$ cat src/rtl/i2c_master_arbiter_if.sv
// i2c_master_arbiter_if: command/status bundle between the arbiter and the shared I2C master
interface i2c_master_arbiter_if;
  logic       i2c_cmd_start;
  logic       i2c_cmd_read;
  logic       i2c_cmd_write;
  logic       i2c_cmd_stop;
  logic       i2c_cmd_valid;
  logic [6:0] i2c_dev_address;
  logic [7:0] i2c_data_out;
  logic       i2c_data_out_valid;
  logic       i2c_data_in_ready;
  logic       i2c_cmd_ready;
  logic       i2c_data_out_ready;
  logic       i2c_data_in_valid;
  logic       i2c_data_in_last;
  logic       i2c_missed_ack;
  logic       i2c_bus_busy;
  logic       i2c_bus_control;
  modport master (
    output i2c_cmd_start, i2c_cmd_read, i2c_cmd_write, i2c_cmd_stop, i2c_cmd_valid,
           i2c_dev_address, i2c_data_out, i2c_data_out_valid, i2c_data_in_ready,
    input  i2c_cmd_ready, i2c_data_out_ready, i2c_data_in_valid, i2c_data_in_last,
           i2c_missed_ack, i2c_bus_busy, i2c_bus_control
  );
  modport slave (
    input  i2c_cmd_start, i2c_cmd_read, i2c_cmd_write, i2c_cmd_stop, i2c_cmd_valid,
           i2c_dev_address, i2c_data_out, i2c_data_out_valid, i2c_data_in_ready,
    output i2c_cmd_ready, i2c_data_out_ready, i2c_data_in_valid, i2c_data_in_last,
           i2c_missed_ack, i2c_bus_busy, i2c_bus_control
  );
endinterface

$ cat src/rtl/i2c_master_arbiter.sv
// i2c_master_arbiter: round-robin owner of one I2C master shared by NUM_REQ requesters
module i2c_master_arbiter #(
  parameter int NUM_REQ     = 2,
  parameter int HOLD_CYCLES = 135000,
  parameter int FREE_CYCLES = 27000,
  parameter int CNT_W       = 18
) (
  input  logic                 clk,
  input  logic                 reset,
  input  logic [NUM_REQ-1:0]   req,
  input  logic [NUM_REQ-1:0]   req_done,
  input  logic [NUM_REQ-1:0]   req_fail,
  input  logic [5*NUM_REQ-1:0] req_cmd,
  input  logic [7*NUM_REQ-1:0] req_dev_address,
  input  logic [8*NUM_REQ-1:0] req_data_out,
  input  logic [NUM_REQ-1:0]   req_data_out_valid,
  input  logic [NUM_REQ-1:0]   req_data_in_ready,
  i2c_master_arbiter_if.master bus,
  output logic [NUM_REQ-1:0]   grant,
  output logic [NUM_REQ-1:0]   abort,
  output logic [NUM_REQ-1:0]   gnt_cmd_ready,
  output logic [NUM_REQ-1:0]   gnt_data_out_ready,
  output logic [NUM_REQ-1:0]   gnt_data_in_valid,
  output logic [NUM_REQ-1:0]   gnt_data_in_last,
  output logic [NUM_REQ-1:0]   gnt_missed_ack,
  output logic                 arb_busy,
  output logic                 arb_timeout
);
  localparam int PW = $clog2(NUM_REQ);
  typedef enum logic [1:0] {IDLE, OWN, RELEASE} state_t;
  state_t               state, state_n;
  logic [NUM_REQ-1:0]   grant_n, abort_n;
  logic [PW-1:0]        rr_ptr, rr_n, off, win;
  logic [PW:0]          sum;
  logic [2*NUM_REQ-1:0] rot;
  logic [CNT_W-1:0]     cnt, cnt_n;
  logic                 tout_n, bus_free, owner_end;
  logic [4:0]           cmd;
  logic [6:0]           dev;
  logic [7:0]           dout;
  logic                 dov, dir;
  // rotate so the scan starts at rr_ptr, then map the offset back to an index
  always_comb begin
    rot = {req, req} >> rr_ptr;
    off = '0;
    for (int k = NUM_REQ - 1; k >= 0; k--) if (rot[k]) off = PW'(k);
    sum = {1'b0, rr_ptr} + {1'b0, off};
    win = (sum >= (PW+1)'(NUM_REQ)) ? PW'(sum - (PW+1)'(NUM_REQ)) : PW'(sum);
  end
  // grant is one-hot, so an OR of the masked lanes is the mux
  always_comb begin
    cmd = '0;
    dev = '0;
    dout = '0;
    dov = 1'b0;
    dir = 1'b0;
    for (int i = 0; i < NUM_REQ; i++) if (grant[i]) begin
      cmd  |= req_cmd[5*i +: 5];
      dev  |= req_dev_address[7*i +: 7];
      dout |= req_data_out[8*i +: 8];
      dov  |= req_data_out_valid[i];
      dir  |= req_data_in_ready[i];
    end
  end
  assign {bus.i2c_cmd_start, bus.i2c_cmd_read, bus.i2c_cmd_write, bus.i2c_cmd_stop, bus.i2c_cmd_valid} = cmd;
  assign bus.i2c_dev_address    = dev;
  assign bus.i2c_data_out       = dout;
  assign bus.i2c_data_out_valid = dov;
  assign bus.i2c_data_in_ready  = dir;
  assign gnt_cmd_ready      = grant & {NUM_REQ{bus.i2c_cmd_ready}};
  assign gnt_data_out_ready = grant & {NUM_REQ{bus.i2c_data_out_ready}};
  assign gnt_data_in_valid  = grant & {NUM_REQ{bus.i2c_data_in_valid}};
  assign gnt_data_in_last   = grant & {NUM_REQ{bus.i2c_data_in_last}};
  assign gnt_missed_ack     = grant & {NUM_REQ{bus.i2c_missed_ack}};
  assign arb_busy  = state != IDLE;
  assign bus_free  = ~bus.i2c_bus_busy & ~bus.i2c_bus_control;
  assign owner_end = |(grant & (req_done | req_fail | ~req));
  always_comb begin
    state_n = state;
    grant_n = grant;
    rr_n    = rr_ptr;
    cnt_n   = cnt;
    abort_n = '0;
    tout_n  = 1'b0;
    unique case (state)
      IDLE: if (|req) begin
        grant_n = NUM_REQ'(1) << win;
        rr_n    = (win == PW'(NUM_REQ - 1)) ? '0 : win + 1'b1;
        cnt_n   = '0;
        state_n = OWN;
      end
      OWN: if (owner_end) begin
        grant_n = '0;
        cnt_n   = '0;
        state_n = RELEASE;
      end else if (cnt == CNT_W'(HOLD_CYCLES - 1)) begin
        grant_n = '0;
        abort_n = grant;
        tout_n  = 1'b1;
        cnt_n   = '0;
        state_n = RELEASE;
      end else cnt_n = cnt + 1'b1;
      RELEASE: if (bus_free || cnt == CNT_W'(FREE_CYCLES - 1)) begin
        tout_n  = ~bus_free;
        cnt_n   = '0;
        state_n = IDLE;
      end else cnt_n = cnt + 1'b1;
      default: state_n = IDLE;
    endcase
  end
  always_ff @(posedge clk) begin
    if (reset) begin
      state       <= IDLE;
      grant       <= '0;
      abort       <= '0;
      arb_timeout <= 1'b0;
      rr_ptr      <= '0;
      cnt         <= '0;
    end else begin
      state       <= state_n;
      grant       <= grant_n;
      abort       <= abort_n;
      arb_timeout <= tout_n;
      rr_ptr      <= rr_n;
      cnt         <= cnt_n;
    end
  end
endmodule
$ cat src/flat_wrapper.sv
// flat-port wrapper written by rule: the top's interface ports become plain ports
module i2c_master_arbiter_flat 
#(
  parameter int NUM_REQ     = 2,
  parameter int HOLD_CYCLES = 135000,
  parameter int FREE_CYCLES = 27000,
  parameter int CNT_W       = 18
)
  (clk, reset, req, req_done, req_fail, req_cmd, req_dev_address, req_data_out, req_data_out_valid, req_data_in_ready, grant, abort, gnt_cmd_ready, gnt_data_out_ready, gnt_data_in_valid, gnt_data_in_last, gnt_missed_ack, arb_busy, arb_timeout, bus_i2c_cmd_start, bus_i2c_cmd_read, bus_i2c_cmd_write, bus_i2c_cmd_stop, bus_i2c_cmd_valid, bus_i2c_dev_address, bus_i2c_data_out, bus_i2c_data_out_valid, bus_i2c_data_in_ready, bus_i2c_cmd_ready, bus_i2c_data_out_ready, bus_i2c_data_in_valid, bus_i2c_data_in_last, bus_i2c_missed_ack, bus_i2c_bus_busy, bus_i2c_bus_control);
  i2c_master_arbiter_if bus_i ();
  input  logic clk;
  input  logic reset;
  input  logic [NUM_REQ-1:0] req;
  input  logic [NUM_REQ-1:0] req_done;
  input  logic [NUM_REQ-1:0] req_fail;
  input  logic [5*NUM_REQ-1:0] req_cmd;
  input  logic [7*NUM_REQ-1:0] req_dev_address;
  input  logic [8*NUM_REQ-1:0] req_data_out;
  input  logic [NUM_REQ-1:0] req_data_out_valid;
  input  logic [NUM_REQ-1:0] req_data_in_ready;
  output logic [NUM_REQ-1:0] grant;
  output logic [NUM_REQ-1:0] abort;
  output logic [NUM_REQ-1:0] gnt_cmd_ready;
  output logic [NUM_REQ-1:0] gnt_data_out_ready;
  output logic [NUM_REQ-1:0] gnt_data_in_valid;
  output logic [NUM_REQ-1:0] gnt_data_in_last;
  output logic [NUM_REQ-1:0] gnt_missed_ack;
  output logic arb_busy;
  output logic arb_timeout;
  output wire logic [$bits(bus_i.i2c_cmd_start)-1:0] bus_i2c_cmd_start;
  output wire logic [$bits(bus_i.i2c_cmd_read)-1:0] bus_i2c_cmd_read;
  output wire logic [$bits(bus_i.i2c_cmd_write)-1:0] bus_i2c_cmd_write;
  output wire logic [$bits(bus_i.i2c_cmd_stop)-1:0] bus_i2c_cmd_stop;
  output wire logic [$bits(bus_i.i2c_cmd_valid)-1:0] bus_i2c_cmd_valid;
  output wire logic [$bits(bus_i.i2c_dev_address)-1:0] bus_i2c_dev_address;
  output wire logic [$bits(bus_i.i2c_data_out)-1:0] bus_i2c_data_out;
  output wire logic [$bits(bus_i.i2c_data_out_valid)-1:0] bus_i2c_data_out_valid;
  output wire logic [$bits(bus_i.i2c_data_in_ready)-1:0] bus_i2c_data_in_ready;
  input wire logic [$bits(bus_i.i2c_cmd_ready)-1:0] bus_i2c_cmd_ready;
  input wire logic [$bits(bus_i.i2c_data_out_ready)-1:0] bus_i2c_data_out_ready;
  input wire logic [$bits(bus_i.i2c_data_in_valid)-1:0] bus_i2c_data_in_valid;
  input wire logic [$bits(bus_i.i2c_data_in_last)-1:0] bus_i2c_data_in_last;
  input wire logic [$bits(bus_i.i2c_missed_ack)-1:0] bus_i2c_missed_ack;
  input wire logic [$bits(bus_i.i2c_bus_busy)-1:0] bus_i2c_bus_busy;
  input wire logic [$bits(bus_i.i2c_bus_control)-1:0] bus_i2c_bus_control;
  assign bus_i2c_cmd_start = bus_i.i2c_cmd_start;
  assign bus_i2c_cmd_read = bus_i.i2c_cmd_read;
  assign bus_i2c_cmd_write = bus_i.i2c_cmd_write;
  assign bus_i2c_cmd_stop = bus_i.i2c_cmd_stop;
  assign bus_i2c_cmd_valid = bus_i.i2c_cmd_valid;
  assign bus_i2c_dev_address = bus_i.i2c_dev_address;
  assign bus_i2c_data_out = bus_i.i2c_data_out;
  assign bus_i2c_data_out_valid = bus_i.i2c_data_out_valid;
  assign bus_i2c_data_in_ready = bus_i.i2c_data_in_ready;
  assign bus_i.i2c_cmd_ready = bus_i2c_cmd_ready;
  assign bus_i.i2c_data_out_ready = bus_i2c_data_out_ready;
  assign bus_i.i2c_data_in_valid = bus_i2c_data_in_valid;
  assign bus_i.i2c_data_in_last = bus_i2c_data_in_last;
  assign bus_i.i2c_missed_ack = bus_i2c_missed_ack;
  assign bus_i.i2c_bus_busy = bus_i2c_bus_busy;
  assign bus_i.i2c_bus_control = bus_i2c_bus_control;
  i2c_master_arbiter #(.NUM_REQ(NUM_REQ), .HOLD_CYCLES(HOLD_CYCLES), .FREE_CYCLES(FREE_CYCLES), .CNT_W(CNT_W)) u_core (.clk(clk), .reset(reset), .req(req), .req_done(req_done), .req_fail(req_fail), .req_cmd(req_cmd), .req_dev_address(req_dev_address), .req_data_out(req_data_out), .req_data_out_valid(req_data_out_valid), .req_data_in_ready(req_data_in_ready), .bus(bus_i), .grant(grant), .abort(abort), .gnt_cmd_ready(gnt_cmd_ready), .gnt_data_out_ready(gnt_data_out_ready), .gnt_data_in_valid(gnt_data_in_valid), .gnt_data_in_last(gnt_data_in_last), .gnt_missed_ack(gnt_missed_ack), .arb_busy(arb_busy), .arb_timeout(arb_timeout));
endmodule
$ cat config.mk
export PLATFORM = ihp-sg13g2
export DESIGN_NAME = i2c_master_arbiter_flat
export DESIGN_NICKNAME = d
export VERILOG_FILES = /design/src/rtl/i2c_master_arbiter_if.sv /design/src/rtl/i2c_master_arbiter.sv /design/src/flat_wrapper.sv
export SDC_FILE = /design/constraint.sdc
export NUM_CORES = 1
export LEC_CHECK = 0
export ABC_AREA = 1
export BUFFER_PORTS_ARGS = -buffer_cell sg13g2_buf_2
export CORE_UTILIZATION = 51
export CTS_CLUSTER_SIZE = 5
export DETAILED_ROUTE_END_ITERATION = 6
export PLACE_DENSITY = 0.86
export SYNTH_ARGS = -nofsm -noshare
export SYNTH_HDL_FRONTEND = slang
export SYNTH_SLANG_ARGS = --single-unit
$ cat constraint.sdc
create_clock -name clk -period 2.5 [get_ports clk]
set_input_delay 0.5 -clock clk [delete_from_list [all_inputs] [get_ports clk]]
set_output_delay 0.5 -clock clk [all_outputs]
set_load 0.005 [all_outputs]
==> results by group, run 1 <==
GRT
  • First-pass GRT wire length: 12700 microns
  • Initial antenna violation count: 0
  • Total track usage: 0.0863
  • Number of global-route vias before repair: 1957
  • GRT Residual Overflow: 0
  • Largest net degree at the start of global routing: 9

Route
  • Total Wirelength: 8360 microns
  • Drt pass-1 iters: 4
  • DRT antenna net count: 0
  • DR DRC count: 0
  • Vias: 2062
  • DR WL/cell: approximately 20 microns
  • Initial DRC count: 93
  • Vias per cell: around 5.0

Synth
  • Leading post-synthesis cells by cell area: dfrbpq_1 (39%), nand2_1 (17%), inv_1 (9.3%)
  • Register area share after synthesis: 0.389
  • Flops & latches, synth: 26
  • Mapped Cells: 285
  • Synth cell types: 21
  • Post-synth design cell area: 0.00327 sq mm
  • Yosys Warn Count: 1
  • Synth area leader: dfrbpq_1
  • Avg Cell Area, Syn: 11.5 sq um
  • Yosys top cell area share: 0.389

Critical path
  • Crit-path cells: buf_1 -> buf_1 -> nand2_1 -> o21ai_1 -> buf_2
  • CP max stage cell: dfrbpq_1
  • CP peak stage delay: 230 ps
  • CP Launch Point: u_core.grant[0]
  • CP most frequent cell: buf_1
  • Setup crit start kind: flop
  • Max FO, Critical Path: 8
  • Data arrival, critical path: 1030 ps
  • Buf+Inv Stages, Crit Path: 3
  • RR Startpoint: u_core.cnt[14]
  • CP required: ~2000 ps
  • Worst R2R Setup Slack: between 1000 and 1500 ps
  • Kind of critical path: reg2out
  • CP top delay family: buffers and inverters
  • Crit. End Element: output pin

Timing
  • Final setup violating endpoints: 0
  • Min cycle time layout: roughly 1500 ps
  • Setup TNS: 0 ps
  • Hold Fails Final Rpt: 0
  • Worst slew margin: 0.901
  • Max-fanout violation count: 0
  • Max Freq: 654 MHz
  • RSZ-0062 raised after global routing: no
  • Tcrit/Tclk final: 0.612
  • Worst-Margin Slew: ~250 ps
  • Max Clock Skew: 2.98 ps
  • WHS: 320 ps
  • Pins Over Slew Limit: 0

Clocking
  • Post-CTS sizing: 0
  • CTS tree: done
  • Clock Path Buffers: 2
  • CTS Root Cell: buf_4
  • Max H-tree Level: 2
  • Clock-pin slew on the worst setup and hold paths: 50 ps
  • Clk Latency, worst-skew pair: 190 ps
  • Postcts setup bufs: 0
  • CTS buffer count: 5
  • Clock sinks: 26
  • Hold-fix buffers, CTS: 0

Die
  • Die ar.: 0.0132 sq mm
  • Die Ht: 115 microns
  • Num ports: 97
  • Taps Inserted: 0
  • Starting Density: 0.543
  • Core Area: about 0.0060 sq mm
  • Core Rows: 20
  • Die Wd: 115 microns

Final layout
  • Layout Nets: about 470
  • Share of cells above drive strength 1: 0.263
  • Fin cells: 415
  • Synth-to-layout area growth: 35.2%
  • Fill cell count: between 300 and 400
  • Diode count: 0

Pwr
  • Max VDD drop: 2.67 mV
  • Leak: 0.118 uW
  • Final Total Pwr: 992 uW
  • Power Dens Cells: about 220 mW/mm^2

Placement
  • DPL Wire Length: ~7300 microns
  • Final Wtd Congestion: 0.475
  • Cell Count Post-Placement: 408
  • Port bufs: 96

Outcome
  • Status: complete, no violations

Job
  • Number of max-cap violations: 0

Worst hold path
  • Hold Path Class: reg2reg
  • Hold_sp: u_core.rr_ptr
==> synthesized netlist by cell type <==
master / number
nand4_1: 1
nand2_2: 3
nor3_1: 3
a22oi_1: 1
xor2_1: 3
tiehi: 1
nor2_2: 3
dfrbpq_1: 26
buf_1: 6
nor2b_2: 1
nor3_2: 1
inv_1: 56
nor2b_1: 9
xnor2_1: 3
nand2b_1: 3
nand3_1: 11
a21oi_1: 15
o21ai_1: 29
nand2_1: 75
a21o_1: 1
nor2_1: 34
==> per-layer routing <==
metal   vias to the layer above  wire length [microns]  GRT usage
Metal1                     1118                      -          -
Metal2                      900                   4740      0.240
Metal3                       44                   3400      0.120
Metal4                        0                    226          0
Metal5                        -                      0          0
==> final timing paths <==
path,to,depth (start not counted)
max,bus_i2c_data_out_valid,5
min,u_core.rr_ptr,2
max reg2reg,u_core.cnt[1],9
min reg2reg,u_core.rr_ptr,2
==> power breakdown <==
group	total (uW)	internal, uW	switching (uW)
combinational	234	99.1	135
sequential	596	585	10.4
clock	162	76.3	85.8
==> cells by family (layout without fill, tap and decap cells) <==
logic type,count (synthesis),in the layout,synth area share
AND/OR/NAND/NOR,144,144,0.346
buffers and inverters,62,167,0.106
AO/OA/AOI/OAI,46,46,0.129
flip-flops,26,26,0.389
XOR/XNOR,6,6,0.0266
other,1,26,0.00222
==> layout make-up <==
class                           instances  area (sq um)  area share
Multi-Input combinational cell        196          1640       0.371
Sequential cell                        26          1270       0.288
Timing Repair Buffer                  104           929       0.210
Inverter                               56           305      0.0689
Tie cell                               26           189      0.0427
Clock buffer                            5          72.6      0.0164
Clock inverter                          2          10.9     0.00246
==> state kept, by name, indices dropped and copies added, names as in the netlist <==
register and count:
u_core.cnt 18, u_core.abort 2, u_core.grant 2, u_core.state 2
u_core.arb_timeout 1, u_core.rr_ptr 1
==> worst min-delay path, stage by stage (launching register included) <==
cell      delay [ps]
dfrbpq_1         190
nand2_1           40
a21oi_1           50
==> layout by cell type (no fill, tap or decap) <==
cell type / n
xor2_1: 3
nor2b_2: 1
nor2_2: 3
xnor2_1: 3
nand2_1: 75
nor2b_1: 9
nor2_1: 34
nor3_1: 3
nor3_2: 1
buf_2: 96
a21oi_1: 15
tiehi: 26
nand4_1: 1
buf_4: 5
nand2b_1: 3
buf_1: 8
nand3_1: 11
o21ai_1: 29
a22oi_1: 1
dfrbpq_1: 26
inv_1: 58
a21o_1: 1
nand2_2: 3
==> through the flow <==
step                utilization  setup slack, ps  area [sq um]
floorplan                     -             1200          3450
global placement          0.720             1020          4340
detailed placement        0.720              972          4340
CTS                       0.734              964          4420
global route              0.734              868          4420
finish                    0.734              971          4420
Note: power is estimated with default switching activity, not from simulation.
==> run 2: changes to the inputs <==
ABC_AREA = 0   (was 1)
CORE_UTILIZATION = 48   (was 51)
PLACE_DENSITY = 0.82   (was 0.86)
clock period = 1.5 ns   (was 2.5 ns; I/O delays follow)
==> results by group, run 2 <==
Synth
  • Combinational family with the most area after synthesis: simple AND/OR/NAND/NOR gates
  • Leading post-synthesis cells by cell area: dfrbpq_1 (40%), a22oi_1 (7.9%), inv_1 (5.5%)
  • XOR/XNOR Fraction of Synth Area: 0.0461 (+0.0195)
  • Simple-gate area share of the yosys netlist: 0.288 (-0.0577)
  • Post-synth design cell area: 0.00315 sq mm (-3.8%)
  • Register area share after synthesis: 0.405 (+0.0156)
  • Synth area leader: dfrbpq_1
  • Ys flop type: dfrbpq_1
  • Mux share of post-synthesis cell area: 0.0115 (+0.0115)
  • Yosys top cell area share: 0.405 (+0.0156)
  • Synth cell types: 28 (+33%)
  • Flops & latches, synth: 26 (unchanged)
  • Compound-Gate Fraction of Synth Area: 0.170 (+0.0407)
  • Yosys Warn Count: 1 (unchanged)
  • Mapped Cells: 231 (-19%)
  • Most common library cells after synthesis: inv_1 (32), dfrbpq_1 (26), a22oi_1 (23)
  • Avg Cell Area, Syn: 13.6 sq um (+19%)
  • Most common cell in the netlist: inv_1

Final layout
  • Most frequent cells in the layout: buf_2 (98), inv_1 (34), dfrbpq_1 (26), tiehi (26), a22oi_1 (23)
  • Most common cell after layout, fill and taps aside: buf_2
  • Fill cell count: 323 (-0.92%)
  • Max reg flops: 18 (unchanged)
  • Post-route design area: 0.00436 sq mm (-1.5%)
  • Share of cells above drive strength 1: 0.285 (+0.0219)
  • Layout Nets: 428 (-9.7%)
  • Biggest register: u_core.cnt
  • Diode count: 0 (unchanged)
  • Synth-to-layout area growth: 38.5%

Timing
  • Setup TNS: 0 ps (unchanged)
  • Pins Over Slew Limit: 0 (unchanged)
  • Max Freq: 743 MHz
  • Max Clock Skew: 5.87 ps (+2.89 ps)
  • RSZ-0062 raised after global routing: no
  • Tcrit/Tclk final: 0.898
  • Worst slew margin: 0.888 (-0.0136)
  • Max-fanout violation count: 0 (unchanged)
  • Final setup violating endpoints: 0 (unchanged)
  • Hold Fails Final Rpt: 0 (unchanged)
  • Worst-Margin Slew: 281 ps (+34.0 ps)
  • Min cycle time layout: between 1000 and 1500 ps

Critical path
  • RR Startpoint: u_core.cnt[12]
  • Crit. End Element: flop
  • Max FO, Critical Path: 6 (-2)
  • Crit-path cells: or4_1 -> or4_1 -> o21ai_1 -> buf_2 -> a21o_2 -> o21ai_1 -> mux2_1
  • Kind of critical path: reg2reg
  • Worst R2R Setup Slack: 150 ps (-1050 ps)
  • CP top delay family: simple AND/OR/NAND/NOR gates
  • Data arrival, critical path: 1430 ps (+400 ps)
  • CP required: 1580 ps (-420 ps)
  • Setup crit start kind: flop
  • CP Launch Point: u_core.cnt[12]
  • Buf+Inv Stages, Crit Path: 1 (-2)
  • CP max stage cell: or4_1
  • CP peak stage delay: 230 ps (about the same)

Worst hold path
  • Hold_sp: reset
  • Hold Path Class: in2reg

Clocking
  • CTS Root Cell: buf_4
  • Clock sinks: 26 (unchanged)
  • Max H-tree Level: 2 (unchanged)
  • Clock Path Buffers: 2 (unchanged)
  • Post-CTS sizing: 0 (unchanged)
  • Clk Latency, worst-skew pair: 190 ps (about the same)
  • CTS tree: done
  • CTS buffer count: 5 (unchanged)
  • Clock-pin slew on the worst setup and hold paths: 50 ps (about the same)

Die
  • Num ports: 97 (unchanged)
  • Taps Inserted: 0 (unchanged)
  • Die Ht: 116 microns (+0.76%)
  • Die ar.: 0.0134 sq mm (+1.5%)
  • Die Wd: 116 microns (+0.76%)
  • Core Rows: 21 (+5.0%)
  • Core Area: 0.00640 sq mm (+6.3%)
  • Starting Density: 0.491 (-0.0516)

Pwr
  • Logic pwr share: 0.356 (+0.120)
  • Net switching power: 565 uW (+140%)
  • Max VDD drop: 3.92 mV (+47%)
  • Clk network pwr share: 0.132 (-0.031)
  • Sequential share of power: 0.512 (-0.088)
  • Leak: 0.153 uW (+30%)
  • Pint: 1470 uW (+93%)
  • Switch share: 0.277 (+0.0443)
  • Power Dens Cells: 467 mW/mm^2 (+110%)

Route
  • DR WL/cell: 20.4 microns (+1.2%)
  • Vias per cell: 5.27 (+6.1%)
  • DRT antenna net count: 0 (unchanged)
  • Initial DRC count: 97 (+4.3%)
  • Total Wirelength: 7520 microns (-10%)
  • DR DRC count: 0 (unchanged)
  • Vias: 1946 (-5.6%)
  • Drt pass-1 iters: 4 (unchanged)

GRT
  • Initial antenna violation count: 0 (unchanged)
  • Largest net degree at the start of global routing: 9 (unchanged)
  • Total track usage: 0.0752 (-0.0111)
  • Routing usage on Metal2: 0.199 (-0.0412)
  • GR peak layer: Metal2
  • GRT Residual Overflow: 0 (unchanged)
  • Metal3 Use GR: 0.113 (-0.00648)
  • Routing usage on Metal4: 0 (unchanged)
  • First-pass GRT wire length: 11600 microns (-9.3%)
  • Number of global-route vias before repair: 1827 (-6.6%)

Job
  • Number of max-cap violations: 0 (unchanged)

Placement
  • Port bufs: 96 (unchanged)
  • DPL Wire Length: 6440 microns (-12%)
  • DP Area: 0.00426 sq mm (-1.7%)
  • Final Wtd Congestion: 0.605 (+27%)

Outcome
  • Status: complete, no violations
-- run 2: changes by cell type after synthesis, sizes merged, moves of 4 or more --
cell    delta
and2      +19
nand2     -66
inv       -24
nor4       +8
nand2b     +6
nand3      -7
o21ai     -18
a22oi     +22
nor2      -21
nand4      +7
xor2       +4
-- run 2: final timing paths --
kind	end	cells past startpoint
max	u_core.cnt[12]	7
max reg2reg	u_core.cnt[12]	7
min reg2reg	u_core.rr_ptr	2
min	u_core.cnt[0]	2
-- run 2: through the flow --
| step | hold slack (ps) | util | std cells | power [uW] | worst slack (ps) |
|---|---|---|---|---|---|
| 6_report | 271 | 0.681 | 369 | 2040 | 153 |
| 5_1_grt | 277 | 0.681 | 369 | 2160 | 47.5 |
| 2_1_floorplan | 279 | - | 256 | 1450 | 111 |
| 4_1_cts | 269 | 0.679 | 368 | 2040 | 86.1 |
| 3_5_place_dp | 302 | 0.666 | 361 | 1770 | 107 |
| 3_3_place_gp | 295 | 0.666 | 361 | 1760 | 148 |
-- run 2: power by group through the flow --
stage                     sequential, uW  clock [uW]  combinational, uW
after CTS                           1040         278                723
after global placement              1050           0                708
final                               1040         269                724
after global routing                1050         300                810
after floorplan                     1050           0                406
after detailed placement            1060           0                719
-- run 2: cells by family (layout without fill, tap and decap cells) --
| family | count (synthesis) | count (layout) |
|---|---|---|
| flip-flops | 26 | 26 |
| AND/OR/NAND/NOR | 99 | 99 |
| AO/OA/AOI/OAI | 52 | 52 |
| other | 1 | 26 |
| XOR/XNOR | 10 | 10 |
| buffers and inverters | 41 | 154 |
| multiplexers | 2 | 2 |
-- run 2: timing repair --
| action | in CTS | in global routing |
|---|---|---|
| hold buffers | 0 | 0 |
| setup endpoints to repair | 0 | 2 |
| setup buffers | 0 | 1 |
-- run 2: cell type report --
| class | count | area (sq um) | area share |
|---|---|---|---|
| clock buffers | 5 | 72.6 | 0.0167 |
| repair buffers | 115 | 1010 | 0.232 |
| clock inverters | 2 | 10.9 | 0.00250 |
| flip-flops and latches | 26 | 1270 | 0.292 |
| multi-input cells | 163 | 1620 | 0.373 |
| tie cells | 26 | 189 | 0.0433 |
| inverters | 32 | 174 | 0.0400 |
-- run 2: routing by layer --
metal | wire [microns] | vias to the layer above
Metal1 | - | 1058
Metal2 | 4160 | 846
Metal3 | 3170 | 42
Metal4 | 193 | 0
Metal5 | 0 | -
==> run 3: changes to the inputs <==
PLACE_DENSITY = 0.88   (was 0.82)
==> results by group, run 3 (synthesized netlist as in run 2, its figures left out) <==
Route
  • Wire length on Metal4: 240 microns (+24%)
  • Initial DRC count: 167 (+72%)
  • DRT antenna net count: 0 (unchanged)
  • Vias per cell: 5.37 (+1.7%)
  • DR DRC count: 0 (unchanged)
  • DR WL Metal3: 3290 microns (+3.8%)
  • Drt pass-1 iters: 4 (unchanged)
  • Total Wirelength: 7850 microns (+4.3%)
  • Vias: 1980 (+1.7%)
  • DR WL/cell: 21.3 microns (+4.3%)
  • WL Metal2: 4320 microns (+3.7%)

GRT
  • GRT Residual Overflow: 0 (unchanged)
  • Metal3 Use GR: 0.116 (+0.00287)
  • Total track usage: 0.0793 (+0.00414)
  • GR peak layer: Metal2
  • Number of global-route vias before repair: 1868 (+2.2%)
  • Routing usage on Metal2: 0.213 (+0.0144)
  • Routing usage on Metal4: 0.00105 (+0.00105)
  • Initial antenna violation count: 0 (unchanged)
  • First-pass GRT wire length: 12100 microns (+4.9%)
  • Largest net degree at the start of global routing: 9 (unchanged)

Pwr
  • Leak: 0.155 uW (+1.3%)
  • Power Dens Cells: 470 mW/mm^2 (+0.67%)
  • Pint: 1470 uW (about the same)
  • Logic pwr share: 0.355 (about the same)
  • Max VDD drop: 4.80 mV (+22%)
  • Sequential share of power: 0.513 (about the same)
  • Clk network pwr share: 0.132 (about the same)
  • Switch share: 0.283 (+0.00514)
  • Final Total Pwr: 2050 uW (+0.67%)
  • Net switching power: 579 uW (+2.5%)

Final layout
  • Synth-to-layout area growth: 38.5% (unchanged)
  • Fill cell count: 312 (-3.4%)
  • Diode count: 0 (unchanged)
  • Most frequent cells in the layout: buf_2 (98), inv_1 (34), dfrbpq_1 (26), tiehi (26), a22oi_1 (23)
  • Layout Nets: 428 (unchanged)
  • Share of cells above drive strength 1: 0.285 (unchanged)
  • Max reg flops: 18 (unchanged)
  • Biggest register: u_core.cnt
  • Most common cell after layout, fill and taps aside: buf_2

Die
  • Die ar.: 0.0134 sq mm (unchanged)
  • Die Ht: 116 microns (unchanged)
  • Die Wd: 116 microns (unchanged)
  • Core Rows: 21 (unchanged)
  • Num ports: 97 (unchanged)
  • Taps Inserted: 0 (unchanged)
  • Core Area: 0.00640 sq mm (unchanged)
  • Starting Density: 0.491 (unchanged)

Critical path
  • Reg2Reg Depth: 7 (unchanged)
  • Kind of critical path: reg2reg
  • Max FO, Critical Path: 7 (+1)
  • CP required: 1590 ps (about the same)
  • Data arrival, critical path: 1490 ps (+60 ps)
  • Setup crit start kind: flop
  • Worst R2R Setup Slack: 100 ps (-50 ps)
  • Crit. End Element: flop
  • CP Launch Point: u_core.cnt[0]
  • CP endpoint: u_core.cnt[1]
  • Reg-to-reg critical path endpoint: u_core.cnt[1]
  • RR Startpoint: u_core.cnt[0]

Clocking
  • Hold-fix buffers, CTS: 0 (unchanged)
  • Post-CTS sizing: 0 (unchanged)
  • CTS tree: done
  • CTS Root Cell: buf_4
  • Clock-pin slew on the worst setup and hold paths: 50 ps (about the same)
  • CTS buffer count: 5 (unchanged)
  • Postcts setup bufs: 0 (unchanged)
  • Clock sinks: 26 (unchanged)
  • Clk Latency, worst-skew pair: 190 ps (about the same)
  • Clock Path Buffers: 2 (unchanged)
  • Max H-tree Level: 2 (unchanged)

Outcome
  • Status: complete, no violations

Placement
  • DPL Wire Length: 6650 microns (+3.2%)
  • Final Wtd Congestion: 0.588 (-2.9%)
  • Port bufs: 96 (unchanged)

Timing
  • Min cycle time layout: 1400 ps (+53.4 ps)
  • Worst-Margin Slew: 303 ps (+21.7 ps)
  • Final setup violating endpoints: 0 (unchanged)
  • Max-fanout violation count: 0 (unchanged)
  • Hold Fails Final Rpt: 0 (unchanged)
  • Pins Over Slew Limit: 0 (unchanged)
  • Tcrit/Tclk final: 0.933 (+0.0356)
  • Max Clock Skew: 4.27 ps (-1.60 ps)
  • RSZ-0062 raised after global routing: no
  • Worst slew margin: 0.879 (-0.00865)
  • Setup TNS: 0 ps (unchanged)
  • Max Freq: 714 MHz (-3.8%)

Worst hold path
  • Hold Path Class: in2reg

Job
  • Number of max-cap violations: 0 (unchanged)
==> run 3: cell counts in the layout (fill, tap and decap cells not counted) <==
No cell type changed its count.
==> run 3: cell type report <==
type | instances | area, sq um | share of cell area
Tie cell | 26 | 189 | 0.0433
Timing Repair Buffer | 115 | 1010 | 0.232
Inverter | 32 | 174 | 0.0400
Clock inverter | 2 | 10.9 | 0.00250
Sequential cell | 26 | 1270 | 0.292
Clock buffer | 5 | 72.6 | 0.0167
Multi-Input combinational cell | 163 | 1620 | 0.373
==> run 3: worst min path at each step <==
stage / from / cells after the start / slack (ps) / end
finish: reset / 2 / 270 / u_core.cnt[0]
global placement: u_core.rr_ptr / 2 / 300 / u_core.rr_ptr
floorplan: u_core.rr_ptr / 2 / 280 / u_core.rr_ptr
detailed placement: u_core.rr_ptr / 2 / 310 / u_core.rr_ptr
CTS: reset / 2 / 270 / u_core.cnt[0]
global route: reset / 2 / 280 / u_core.cnt[0]
==> run 3: per-stage QoR <==
stage                      util  hold slack, ps  std cells  instance area, sq um  setup WS [ps]
after floorplan               -             279        256                  3330            111
after global placement    0.665             299        360                  4260            132
after detailed placement  0.665             314        360                  4260           83.3
after CTS                 0.678             270        367                  4340           60.2
after global routing      0.681             281        369                  4360          0.182
final                     0.681             272        369                  4360           99.9
==> run 3: worst max-delay path, cell delays in order (launching register included) <==
cell,delay (ps)
dfrbpq_1,250
nand4_1,190
or4_1,210
o21ai_1,140
buf_2,130
a21o_2,150
o21ai_1,90
a21o_1,130
==> run 3: power by group through the flow <==
stage / clock network (uW) / logic [uW] / registers [uW]
final: 270 / 728 / 1050
after global routing: 307 / 809 / 1050
after CTS: 276 / 719 / 1050
after detailed placement: 0 / 712 / 1060
after global placement: 0 / 694 / 1060
after floorplan: 0 / 406 / 1050
==> run 3: routing by layer <==
metal,vias to the layer above,part of all wire
Metal3,54,0.42
Metal4,2,0.031
Metal2,862,0.55
Metal5,-,0.00025
Metal1,1062,-
